$ cat src/rtl/sha256_msg_sched.sv
// SHA-256 message schedule sequencer: loads a 16-word block, then emits
// W[0..NWORDS-1] over a 16-entry circular buffer with a valid/ready handshake.
module sha256_msg_sched #(
    parameter int NWORDS = 64
) (
    input  logic        clk,
    input  logic        rst_n,
    input  logic        in_valid,
    output logic        in_ready,
    input  logic [31:0] in_word,
    output logic        out_valid,
    input  logic        out_ready,
    output logic [31:0] out_word,
    output logic [5:0]  out_idx,
    output logic        busy,
    output logic        done
);

    typedef enum logic [1:0] {
        IDLE,
        LOAD,
        EMIT,
        DONE
    } state_e;

    localparam logic [5:0] TLAST = 6'(NWORDS - 1);

    state_e      state_q;
    logic [3:0]  lc_q;
    logic [5:0]  t_q;
    logic        out_valid_q;
    logic        busy_q;
    logic        done_q;
    logic [31:0] w_q [16];

    logic [3:0]  ti;
    logic [3:0]  i2;
    logic [3:0]  i7;
    logic [3:0]  i15;
    logic [3:0]  load_idx_d;
    logic [31:0] w_new_d;
    logic        load_we;
    logic        emit_fire;

    function automatic logic [31:0] rotr(input logic [31:0] x, input int n);
        return (x >> n) | (x << (32 - n));
    endfunction

    function automatic logic [31:0] sig0(input logic [31:0] x);
        return rotr(x, 7) ^ rotr(x, 18) ^ (x >> 3);
    endfunction

    function automatic logic [31:0] sig1(input logic [31:0] x);
        return rotr(x, 17) ^ rotr(x, 19) ^ (x >> 10);
    endfunction

    // Index arithmetic is 4-bit so the circular buffer wraps for free.
    always_comb begin
        ti  = t_q[3:0];
        i2  = ti - 4'd2;
        i7  = ti - 4'd7;
        i15 = ti - 4'd15;
        w_new_d = sig1(w_q[i2]) + w_q[i7] + sig0(w_q[i15]) + w_q[ti];
    end

    assign in_ready   = (state_q == IDLE) || (state_q == LOAD);
    assign out_valid  = out_valid_q;
    assign out_idx    = t_q;
    assign busy       = busy_q;
    assign done       = done_q;
    assign out_word   = (t_q < 6'd16) ? w_q[ti] : w_new_d;
    assign load_we    = in_valid && in_ready;
    assign emit_fire  = out_valid_q && out_ready;
    assign load_idx_d = (state_q == IDLE) ? 4'd0 : lc_q;

    always_ff @(posedge clk or negedge rst_n) begin
        if (!rst_n) begin
            state_q     <= IDLE;
            lc_q        <= 4'd0;
            t_q         <= 6'd0;
            out_valid_q <= 1'b0;
            busy_q      <= 1'b0;
            done_q      <= 1'b0;
        end else begin
            done_q <= 1'b0;
            unique case (state_q)
                IDLE: begin
                    if (load_we) begin
                        lc_q    <= 4'd1;
                        busy_q  <= 1'b1;
                        state_q <= LOAD;
                    end
                end
                LOAD: begin
                    if (load_we) begin
                        lc_q <= lc_q + 4'd1;
                        if (lc_q == 4'd15) begin
                            t_q         <= 6'd0;
                            out_valid_q <= 1'b1;
                            state_q     <= EMIT;
                        end
                    end
                end
                EMIT: begin
                    if (emit_fire) begin
                        if (t_q == TLAST) begin
                            out_valid_q <= 1'b0;
                            done_q      <= 1'b1;
                            state_q     <= DONE;
                        end else begin
                            t_q <= t_q + 6'd1;
                        end
                    end
                end
                DONE: begin
                    busy_q  <= 1'b0;
                    lc_q    <= 4'd0;
                    t_q     <= 6'd0;
                    state_q <= IDLE;
                end
                default: state_q <= IDLE;
            endcase
        end
    end

    // Buffer holds data only; its contents are never reset.
    always_ff @(posedge clk) begin
        if (load_we) begin
            w_q[load_idx_d] <= in_word;
        end else if (emit_fire && (t_q >= 6'd16)) begin
            w_q[ti] <= w_new_d;
        end
    end

endmodule

$ cat config.mk
export PLATFORM = ihp-sg13g2
export DESIGN_NAME = sha256_msg_sched
export DESIGN_NICKNAME = d
export VERILOG_FILES = /design/src/rtl/sha256_msg_sched.sv
export SDC_FILE = /design/constraint.sdc
export NUM_CORES = 1
export LEC_CHECK = 0
export ABC_CLOCK_PERIOD_IN_PS = 4200
export BUFFER_PORTS_ARGS = -buffer_cell sg13g2_buf_2
export CAP_MARGIN = 30
export CORE_MARGIN = 18
export CORE_UTILIZATION = 58
export CTS_CLUSTER_SIZE = 8
export DETAILED_ROUTE_END_ITERATION = 12
export PLACE_DENSITY = 0.79
export SYNTH_ARGS = -nofsm -noshare
export SYNTH_HDL_FRONTEND = slang
export SYNTH_SLANG_ARGS = --single-unit
$ cat constraint.sdc
create_clock -name clk -period 4.2 [get_ports clk]
set_input_delay 0.63 -clock clk [delete_from_list [all_inputs] [get_ports clk]]
set_output_delay 0.63 -clock clk [all_outputs]
set_load 0.005 [all_outputs]
# Word level (Yosys, flattened, before mapping)
# Memory sizes are Yosys's and may differ from the RTL's.
# Cells that the tools add are included.
dict set report classes {
  addsub 8
  magnitude_cmp 2
  n_eq_ne 11
  n_mux 34
  bitwise 8
  reduce_logical 15
}
# op n
set op_table {}
lappend op_table {{$add 32x32->32} 3}
lappend op_table {{$mux 32} 2}
lappend op_table {{$xor 32x32->32} 2}
lappend op_table {{$or 13x32->32} 1}
lappend op_table {{$or 14x32->32} 1}
lappend op_table {{$or 15x32->32} 1}
lappend op_table {{$or 25x32->32} 1}
lappend op_table {{$reduce_or 32->1} 1}
lappend op_table {{$xor 32x22->32} 1}
lappend op_table {{$xor 32x29->32} 1}
lappend op_table {{$mux 6} 4}
lappend op_table {{$pmux 6 s3} 1}
lappend op_table {{$mux 4} 4}
lappend op_table {{$reduce_and 5->1} 3}
lappend op_table {{$mux 1} 14}
lappend op_table {{$pmux 4 s3} 1}
lappend op_table {{$mux 2} 5}
lappend op_table {{$ne 2x2->1 const B} 5}
lappend op_table {{$pmux 2 s4} 1}
lappend op_table {{$add 6x1->6 const B} 1}
lappend op_table {{$eq 6x6->1 const B} 1}
lappend op_table {{$ge 6x5->1 const B} 1}
lappend op_table {{$lt 6x5->1 const B} 1}
lappend op_table {{$reduce_bool 3->1} 2}
lappend op_table {{other kinds (15)} 20}
dict set report word_totals {
  register_bits 15
  ramBits 512
  out_inout_bits 42
  mem_count 1
}
# name words width rd rd_clocked_by_memory_dff wr line_no
set memory_table {}
lappend memory_table {w_q 16 32 4 0 1 34} ;# logic [31:0] w_q [16];

# Longest topological paths before layout
# Gate-level depths: netlist of run 1.
# An unclocked memory read counts as a cell.
dict set report logic_depth {
  word_depth 9
  mapped_depth 37
  ltp_nobuf 22
}

# Worst setup path before layout of run 1
# No wires, ideal clock.
dict set report synth_timing {
  kind {reg-to-output}
  startpoint {register t_q[0] (netlist: out_idx[0])}
  endpoint {output out_word[27]}
  arrival_ps 3850
  setup_slack_ps -280
  stages_incl_launch_ff 35
  path_cell_list {dfrbpq_1 buf_8 buf_16 buf_16 buf_16 buf_8 mux2_1 mux4_1 a221oi_1 buf_2 mux2_1 nor3_1 nand3b_1 buf_1 nand3_1 a21oi_1 a21oi_1 or3_1 buf_2 nor4_1 nor4_2 a221oi_1 o21ai_1 buf_4 a221oi_1 buf_4 nand2b_1 nand3_1 a21o_1 a221oi_1 o21ai_1 buf_4 buf_4 xnor2_1 o21ai_1}
}
dict set report synth_via {
  elab_chain_cells 9
  word_cells_on_any_way 17
  cone_classes {6 x add/sub; 1 x order compare; 1 x mux; 8 x bitwise; 1 x memory}
}
# item line_no
set synth_lines {}
lappend synth_lines {{from (decl)} 30} ;# logic [5:0] t_q;
lappend synth_lines {{from (signal assigned)} 111} ;# t_q <= t_q + 6'd1;
lappend synth_lines {{$sub 4x2->4} 60} ;# i2 = ti - 4'd2;
lappend synth_lines {{$mem_v2 16x32} -}
lappend synth_lines {{$or 15x32->32 or $or 13x32->32 (tied branches)} 46} ;# return (x >> n) | (x << (32 - n));
lappend synth_lines {{$xor 32x32->32} 54} ;# return rotr(x, 17) ^ rotr(x, 19) ^ (x >> 10);
lappend synth_lines {{$xor 32x22->32} 54}
lappend synth_lines {{$add 32x32->32 (3 in a row)} 63} ;# w_new_d = sig1(w_q[i2]) + w_q[i7] + sig0(w_q[i15]) + w_q[ti];
lappend synth_lines {{$mux 32 (*)} 71} ;# assign out_word = (t_q < 6'd16) ? w_q[ti] : w_new_d;
lappend synth_lines {{to (decl)} 13} ;# output logic [31:0] out_word,
# Every way passes the cells marked *; elsewhere a longest branch is shown, timed or not.

# Final worst setup path of run 1
# Same ends and word-level chain as after synthesis.

==> impl_metrics.csv, run 1 <==
group,metric,value,unit
route,drt_iter0_drc,4420,
logic_synthesis,ys.flop_type,"dfrbpq_1",
timing,setup_viol,429,
logic_synthesis,ys_warn_count,1,
route,route.detailed.drc,0,
route,via_per_inst,6.909,
clock_network,clk_path_buf_depth,3,
timing,post-route-period-util,1.328,
logic_synthesis,synth_comb_area_leader,"multiplexers",
min_path,min_path_type,"reg -> reg",
timing,maxSlewHeadroom,0.6772,
timing,worstMarginPinSlew,809.5,ps
logic_synthesis,synthSimpleGateAreaFrac,0.1631,
logic_synthesis,synthDistinctLibCells,42,
finish,drive_gt1_frac,0.1188,
route,wl_per_cell,35.87,um
worst_setup_path,required,3570,ps
timing,finalSetupTns,-266330,ps
clock_network,cts_tree,"built",
route,routed_wl,222.1,mm
die,row_count,93,
clock_network,htreeDepth,4,
status,status,"complete, but fails checks",
logic_synthesis,syn_avg_cell_area,16.70,sq um
timing,fmax,179.2,MHz
worst_setup_path,cpPeakStageDelay,280,ps
worst_setup_path,worst-setup-path-type,"reg -> out",
clock_network,cts.sinks,527,
die,fp.dieW,391.3,um
finish,diodes,0,
worst_setup_path,crit_fanout,8,
worst_setup_path,crit_path_end_kind,"output pin",
grt,antenna_found_initial,0,
grt,overflow,0,
timing,fin_ws,-1379,ps
timing,finalHoldViolCount,0,
timing,drv_fanout,1,
flow_run,cap_viol_max_count,0,
route,first_pass_iters,5,
die,die_y,391.3,um
die,die_area,0.1531,sq mm
timing,maxSlewViolCount,0,
timing,period_needed,5579,ps
placement,globalplace.congestion,0.5947,
logic_synthesis,synthMuxAreaShare,0.2112,
placement,portBuffers,77,
finish,finish.instance_area,0.09236,sq mm
logic_synthesis,ys_ff_latch,527,
worst_setup_path,critPathLaunchType,"register",
finish,fin_util,0.7407,
timing,rsz0062_at_grt,"true",
logic_synthesis,syn_area,0.07321,sq mm
die,core,0.1247,sq mm
timing,hold_slack,284.0,ps
logic_synthesis,ys_seq_area_frac,0.3527,
worst_setup_path,timing.critical_path.arrival,4950,ps
status,violations,"max-fanout violations, negative setup slack",
clock_network,insertion_delay,360,ps
die,ios,78,
logic_synthesis,synthCells,4383,
finish,syn_to_final_growth,26.16,%
finish,fin_nets,6216,
logic_synthesis,synth_compound_area_frac,0.1234,
worst_setup_path,crit_slowest_cell,"dfrbpq_2",
clock_network,cts_made_buffers,83,
grt,grt_pass1_vias,38580,
die,initial_core_util,0.5871,
placement,dp_hpwl,164.4,mm
placement,placed_area,0.08517,sq mm
timing,skew,23.30,ps
die,n_tap_cell,0,
clock_network,clock-root-buffer,"buf_16",
grt,track_usage,0.1776,
route,vias,42790,
route,ant_nets,0,
clock_network,postCtsHoldBufs,0,
grt,grt_max_degree,17,
clock_network,clkTransAtPathRegs,30,ps
grt,grt_pass1_wl,310.0,mm
logic_synthesis,synth_xor_area_frac,0.05512,
[flip-flops by register name, summed over array words and instances (netlist names)]
| register | cells |
|---|---|
| out_idx | 6 |
| w_q | 512 |
| busy | 1 |
| lc_q | 4 |
| state_q | 2 |
| done | 1 |
| out_valid | 1 |
[cell type report]
type	count	area, sq um
Multi-Input combinational cell	3241	40900
Fill cell	4828	32340
Sequential cell	527	25820
Timing Repair Buffer	1736	17090
Clock buffer	97	4400
Tie cell	512	3716
Inverter	79	433.6
Clock inverter	1	5.443
[cells in the final DEF (no fill, tap or decap), types with 56 or more instances in the layout]
cell type  synthesis  final
nor2b_1           57     56
buf_16            34    122
dfrbpq_1         527    526
o21ai_1          642    642
mux4_1           213    213
a221oi_1          62     62
xor2_1            64     64
tiehi              1    512
inv_1             77     78
nand2_1          643    638
buf_2             87    263
a21oi_1          147    124
buf_8             53    162
buf_4             38     57
nor2_1           221    210
nand2b_1          65     62
buf_1            323   1229
xnor2_1          214    214
mux2_1           396    380
nand3_1           67     67
and2_1            83     82
[stage by stage]
stage	cells	setup slack, ps
2_1_floorplan	4894	-229.0
3_5_place_dp	5914	-841.9
3_3_place_gp	5912	-650.4
5_1_grt	6193	-1672
6_report	6193	-1379
4_1_cts	6148	-946.7
[cell usage after synthesis, types with 28 or more instances]
master / instances / area (sq um)
buf_2: 87 / 789.3
buf_8: 53 / 1250
nor4_1: 28 / 304.8
mux2_1: 396 / 7185
o21ai_1: 642 / 5824
xor2_1: 64 / 929.0
nand2b_1: 65 / 589.7
buf_1: 323 / 2344
buf_16: 34 / 1542
a221oi_1: 62 / 899.9
and2_1: 83 / 753.0
dfrbpq_1: 527 / 25820
or2_1: 48 / 435.5
xnor2_1: 214 / 3106
inv_1: 77 / 419.1
mux4_1: 213 / 8116
nand2_1: 643 / 4667
a21oi_1: 147 / 1334
buf_4: 38 / 551.6
a21o_1: 45 / 571.5
nor3_1: 56 / 508.0
nand3_1: 67 / 607.8
nor2b_1: 57 / 517.1
nor2_1: 221 / 1604
[cell families after synthesis]
logic type,count (synthesis)
flops,527
xor+xnor,278
other cells,1
simple gates,1417
mux,617
compound gates,929
buf+inv,614
[critical path: cells and delay by family, from the launching register on]
| family | cells | cell delay [ps] |
|---|---|---|
| compound gates | 8 | 1280 |
| xor+xnor | 4 | 570 |
| buf+inv | 9 | 1040 |
| flops | 1 | 280 |
| mux | 3 | 720 |
| simple gates | 6 | 690 |
[routing by layer]
metal | global-route usage | wire length (um)
Metal5 | 0.002832 | 2455
Metal4 | 0.03550 | 33440
Metal3 | 0.2694 | 91350
Metal2 | 0.4212 | 94890
[worst paths after layout]
| check | to | slack (ps) | depth (start not counted) | start |
|---|---|---|---|---|
| worst min-delay path | w_q[4][17]$_DFFE_PP_ | 280 | 2 | w_q[4][17]$_DFFE_PP_ |
| worst max-delay path | out_word[27] | -1380 | 30 | out_idx[0]$_DFFE_PN0P_ |
| min in group asynchronous | lc_q[1]$_DFFE_PN0P_ | 530 | 1 | rst_n |
| worst max register to register | w_q[2][22]$_DFFE_PP_ | -1240 | 43 | out_idx[0]$_DFFE_PN0P_ |
| worst min register to register | w_q[4][17]$_DFFE_PP_ | 280 | 2 | w_q[4][17]$_DFFE_PP_ |
| max in group asynchronous | out_idx[0]$_DFFE_PN0P_ | 3310 | 2 | rst_n |
[what timing repair did]
action	4_1_cts	5_1_grt
setup buffers	146	84
pin swaps	127	103
gates cloned	0	0
setup endpoints to repair	404	471
resized for setup	126	94
Power of run 1 is left out: the tool's default activity adds up to more than one toggle a clock period on the data nets, which glitch-free logic cannot reach.
==> run 2: changes to the inputs <==
--- a/config.mk
+++ b/config.mk
@@ -9,10 +9,11 @@
 export BUFFER_PORTS_ARGS = -buffer_cell sg13g2_buf_2
 export CAP_MARGIN = 30
 export CORE_MARGIN = 18
-export CORE_UTILIZATION = 58
+export CORE_UTILIZATION = 59
+export CTS_BUF_LIST = sg13g2_buf_4
 export CTS_CLUSTER_SIZE = 8
 export DETAILED_ROUTE_END_ITERATION = 12
-export PLACE_DENSITY = 0.79
+export PLACE_DENSITY = 0.8
 export SYNTH_ARGS = -nofsm -noshare
 export SYNTH_HDL_FRONTEND = slang
 export SYNTH_SLANG_ARGS = --single-unit
==> impl_metrics.csv, run 2 (synthesis gave the netlist of run 1 again) <==
group,metric,value,unit
status,status,"complete, but fails checks",
status,violations,"max-fanout violations, negative setup slack",
route,first_pass_iters,5,
die,row_count,92,
timing,maxSlewHeadroom,0.5809,
die,n_tap_cell,0,
placement,dp_hpwl,167.3,mm
timing,fmax,177.5,MHz
route,route.detailed.drc,0,
clock_network,clk_path_buf_depth,3,
route,wl_per_cell,33.21,um
timing,post-route-period-util,1.342,
finish,diodes,0,
die,fp.dieW,388.3,um
timing,period_needed,5634,ps
worst_setup_path,timing.critical_path.arrival,5000,ps
worst_setup_path,r2r_start,"out_idx[0]$_DFFE_PN0P_",
worst_setup_path,rr_endpoint,"w_q[1][19]$_DFFE_PP_",
grt,overflow,0,
die,die_area,0.1507,sq mm
placement,portBuffers,77,
finish,syn_to_final_growth,21.88,%
route,via_per_inst,6.570,
finish,finish.instance_area,0.08923,sq mm
min_path,hp-start,"w_q[8][9]$_DFFE_PP_",
worst_setup_path,cpMostUsedCell,"buf_1",
clock_network,cts_tree,"built",
die,ios,78,
worst_setup_path,crit_path_end_kind,"output pin",
timing,maxSlewViolCount,0,
clock_network,cts_made_buffers,109,
die,initial_core_util,0.5983,
worst_setup_path,cpPeakStageDelay,290,ps
grt,grt_max_degree,17,
route,drt_iter0_drc,4047,
timing,drv_fanout,1,
finish,fin_nets,6214,
finish,largest_register,"w_q",
grt,antenna_found_initial,1,
worst_setup_path,rrSetupSlack,-760,ps
route,vias,40960,
timing,setup_viol,430,
worst_setup_path,r2r_cells,37,
min_path,holdPathStages,2,
grt,track_usage,0.1718,
finish,layout_common_cells,"buf_1, o21ai_1, nand2_1",
grt,grt_pass1_wl,295.5,mm
route,routed_wl,207.1,mm
timing,worstMarginPinSlew,1051,ps
timing,skew,52.01,ps
route,ant_nets,0,
placement,placed_area,0.08522,sq mm
finish,largest_reg_flops,512,
worst_setup_path,critPathLaunchType,"register",
clock_network,clock-root-buffer,"buf_4",
flow_run,cap_viol_max_count,0,
die,core,0.1224,sq mm
worst_setup_path,crit_fanout,7,
timing,finalHoldViolCount,0,
clock_network,clkTransAtPathRegs,50,ps
worst_setup_path,required,3570,ps
clock_network,insertion_delay,570,ps
finish,drive_gt1_frac,0.1211,
min_path,worstHoldEndpoint,"w_q[8][9]$_DFFE_PP_",
placement,globalplace.congestion,0.6212,
clock_network,htreeDepth,4,
worst_setup_path,worst-setup-path-type,"reg -> out",
finish,final_common_cell,"buf_1",
timing,fin_ws,-1434,ps
min_path,min_path_type,"reg -> reg",
worst_setup_path,crit_slowest_cell,"dfrbpq_2",
die,die_y,388.3,um
grt,grt_pass1_vias,37840,
clock_network,cts.sinks,527,
timing,rsz0062_at_grt,"true",
==> run 2: final cells by class <==
cell class / count / area [sq um]
multi-input combinational: 3241 / 40710
timing repair buffer: 1708 / 16570
tie: 512 / 3716
fill: 5207 / 33130
inverter: 79 / 433.6
clock buffer: 113 / 1640
clock inverter: 55 / 337.5
sequential: 527 / 25820
==> run 2: worst max-delay path by stage <==
stage	start	end	slack [ps]	cells after the start
finish	out_idx[0]$_DFFE_PN0P_	out_word[12]	-1430	38
floorplan	out_idx[0]$_DFFE_PN0P_	out_word[27]	-230	33
global placement	out_idx[0]$_DFFE_PN0P_	out_word[31]	-490	30
CTS	out_idx[0]$_DFFE_PN0P_	out_word[31]	-1160	28
detailed placement	out_idx[0]$_DFFE_PN0P_	out_word[31]	-820	29
global route	out_idx[0]$_DFFE_PN0P_	out_word[12]	-1810	38
==> run 2: timing repair <==
item,in CTS,in global routing
endpoints found under the setup margin,404,433
resized for setup,71,77
hold buffers,0,0
setup buffers,74,101
pin swaps,62,95
==> run 2: worst max-delay path: cells and delay by family (launching register included) <==
family / cells / cell delay [ps]
DFF: 1 / 290
buffers and inverters: 23 / 1910
muxes: 2 / 290
AOI/OAI and AO/OA: 4 / 600
and+or+nand+nor: 5 / 700
xor gates and xnor gates: 4 / 670
==> run 2: stage by stage <==
| step | utilization | setup TNS, ps | setup slack, ps | std cells | hold slack [ps] |
|---|---|---|---|---|---|
| 6_report | 0.7292 | -221940 | -1434 | 6235 | 298.6 |
| 2_1_floorplan | - | -347.4 | -229.0 | 4894 | 262.5 |
| 3_5_place_dp | 0.6965 | -156670 | -819.4 | 5920 | 286.9 |
| 5_1_grt | 0.7292 | -327650 | -1814 | 6235 | 177.1 |
| 4_1_cts | 0.7197 | -93050 | -1163 | 6151 | 249.1 |
| 3_3_place_gp | 0.6963 | -41660 | -494.0 | 5918 | 272.1 |
==> run 2: metal layers <==
layer   routed length [um]  global-route usage  share of wire  vias up
Metal5                1740            0.003552         0.0084        -
Metal4               26040             0.02835           0.13       96
Metal3               89850              0.2735           0.43     2916
Metal2               89450              0.3954           0.43    18870
Metal1                   -                   -              -    19080
Power of run 2 is left out for the same reason.
==> run 3: changes to the inputs <==
--- a/config.mk
+++ b/config.mk
@@ -14,6 +14,7 @@
 export CTS_CLUSTER_SIZE = 8
 export DETAILED_ROUTE_END_ITERATION = 12
 export PLACE_DENSITY = 0.8
+export RECOVER_POWER = 25
 export SYNTH_ARGS = -nofsm -noshare
 export SYNTH_HDL_FRONTEND = slang
 export SYNTH_SLANG_ARGS = --single-unit
==> impl_metrics.csv, run 3 (synthesis gave the netlist of run 1 again) <==
group,metric,value,unit
route,routed_wl,207.0,mm
timing,maxSlewHeadroom,0.5824,
die,n_tap_cell,0,
worst_setup_path,setup.worst_path.start,"out_idx[0]$_DFFE_PN0P_",
timing,fin_ws,-1435,ps
timing,setup_viol,432,
clock_network,cts.sinks,527,
timing,skew,50.18,ps
route,vias,40960,
status,status,"complete, but fails checks",
worst_setup_path,cpMostUsedCell,"buf_1",
min_path,min_path_type,"reg -> reg",
clock_network,clk_path_buf_depth,3,
worst_setup_path,worst-setup-path-type,"reg -> out",
die,core,0.1224,sq mm
placement,globalplace.congestion,0.6212,
grt,overflow,0,
finish,fin_nets,6214,
finish,drive_gt1_frac,0.1209,
min_path,holdPathStages,2,
timing,fmax,177.5,MHz
grt,antenna_found_initial,1,
timing,worstMarginPinSlew,1047,ps
finish,largest_reg_flops,512,
status,violations,"max-fanout violations, negative setup slack",
timing,drv_fanout,1,
clock_network,cts_made_buffers,109,
worst_setup_path,crit_fanout,7,
placement,portBuffers,77,
worst_setup_path,critPathLaunchType,"register",
timing,rsz0062_at_grt,"true",
worst_setup_path,required,3570,ps
worst_setup_path,crit_path_end_kind,"output pin",
route,wl_per_cell,33.21,um
timing,maxSlewViolCount,0,
die,fp.dieW,388.3,um
die,initial_core_util,0.5983,
finish,largest_register,"w_q",
timing,period_needed,5635,ps
finish,syn_to_final_growth,21.88,%
finish,diodes,0,
route,first_pass_iters,5,
worst_setup_path,r2r_cells,37,
placement,dp_hpwl,167.3,mm
flow_run,cap_viol_max_count,0,
route,drt_iter0_drc,4045,
die,row_count,92,
grt,track_usage,0.1718,
clock_network,clkTransAtPathRegs,50,ps
grt,grt_pass1_vias,37840,
route,route.detailed.drc,0,
worst_setup_path,crit_slowest_cell,"dfrbpq_2",
route,via_per_inst,6.569,
timing,post-route-period-util,1.342,
grt,grt_pass1_wl,295.5,mm
clock_network,clock-root-buffer,"buf_4",
timing,finalHoldViolCount,0,
timing,hold_slack,298.6,ps
clock_network,htreeDepth,4,
clock_network,postCtsHoldBufs,0,
min_path,hp-start,"w_q[8][9]$_DFFE_PP_",
worst_setup_path,cpPeakStageDelay,290,ps
clock_network,insertion_delay,570,ps
die,die_y,388.3,um
worst_setup_path,timing.critical_path.arrival,5010,ps
route,ant_nets,0,
finish,layout_common_cells,"buf_1, o21ai_1, nand2_1",
die,ios,78,
die,die_area,0.1507,sq mm
grt,grt_max_degree,17,
worst_setup_path,r2r_start,"out_idx[0]$_DFFE_PN0P_",
finish,final_common_cell,"buf_1",
clock_network,cts_tree,"built",
[run 3: timing repair]
action                     CTS  global route
setup endpoints to repair  404           433
setup buffers               74           101
resized for setup           71            77
pin swaps                   62            95
[run 3: worst max-delay path: cells and delay by family (launching register included)]
family	cells	cell delay (ps)
compound gates	4	600
xor+xnor	4	670
buf+inv	23	1910
flops	1	290
mux	2	290
simple gates	5	700
[run 3: path summary, 6_finish.rpt]
check	to	slack, ps
max reg2reg	w_q[1][19]$_DFFE_PP_	-760
min in group asynchronous	out_idx[0]$_DFFE_PN0P_	570
min reg2reg	w_q[8][9]$_DFFE_PP_	300
max	out_word[12]	-1440
max in group asynchronous	busy$_DFFE_PN0P_	3330
min	w_q[8][9]$_DFFE_PP_	300
[run 3: final cells by class]
cell class                 count  area (sq um)
clock inverter                55         337.5
fill                        5208         33130
sequential                   527         25820
tie                          512          3716
clock buffer                 113          1640
inverter                      79         433.6
multi-input combinational   3241         40710
timing repair buffer        1708         16570
[run 3: through the flow]
| stage | cell area (sq um) | cells | setup WS [ps] | utilization | setup TNS (ps) |
|---|---|---|---|---|---|
| after global routing | 89220 | 6235 | -1814 | 0.7292 | -327650 |
| after global placement | 85200 | 5918 | -494.0 | 0.6963 | -41660 |
| after floorplan | 76980 | 4894 | -229.0 | - | -347.4 |
| after detailed placement | 85220 | 5920 | -819.4 | 0.6965 | -156670 |
| after CTS | 88070 | 6151 | -1163 | 0.7197 | -93050 |
| final | 89220 | 6235 | -1435 | 0.7292 | -222260 |
[run 3: routing by layer]
layer / vias up / wire length [um] / track usage
Metal2: 18870 / 89340 / 0.3954
Metal5: - / 1740 / 0.003552
Metal4: 94 / 26100 / 0.02835
Metal3: 2915 / 89860 / 0.2735
Metal1: 19080 / - / -
Power of run 3 is left out for the same reason.
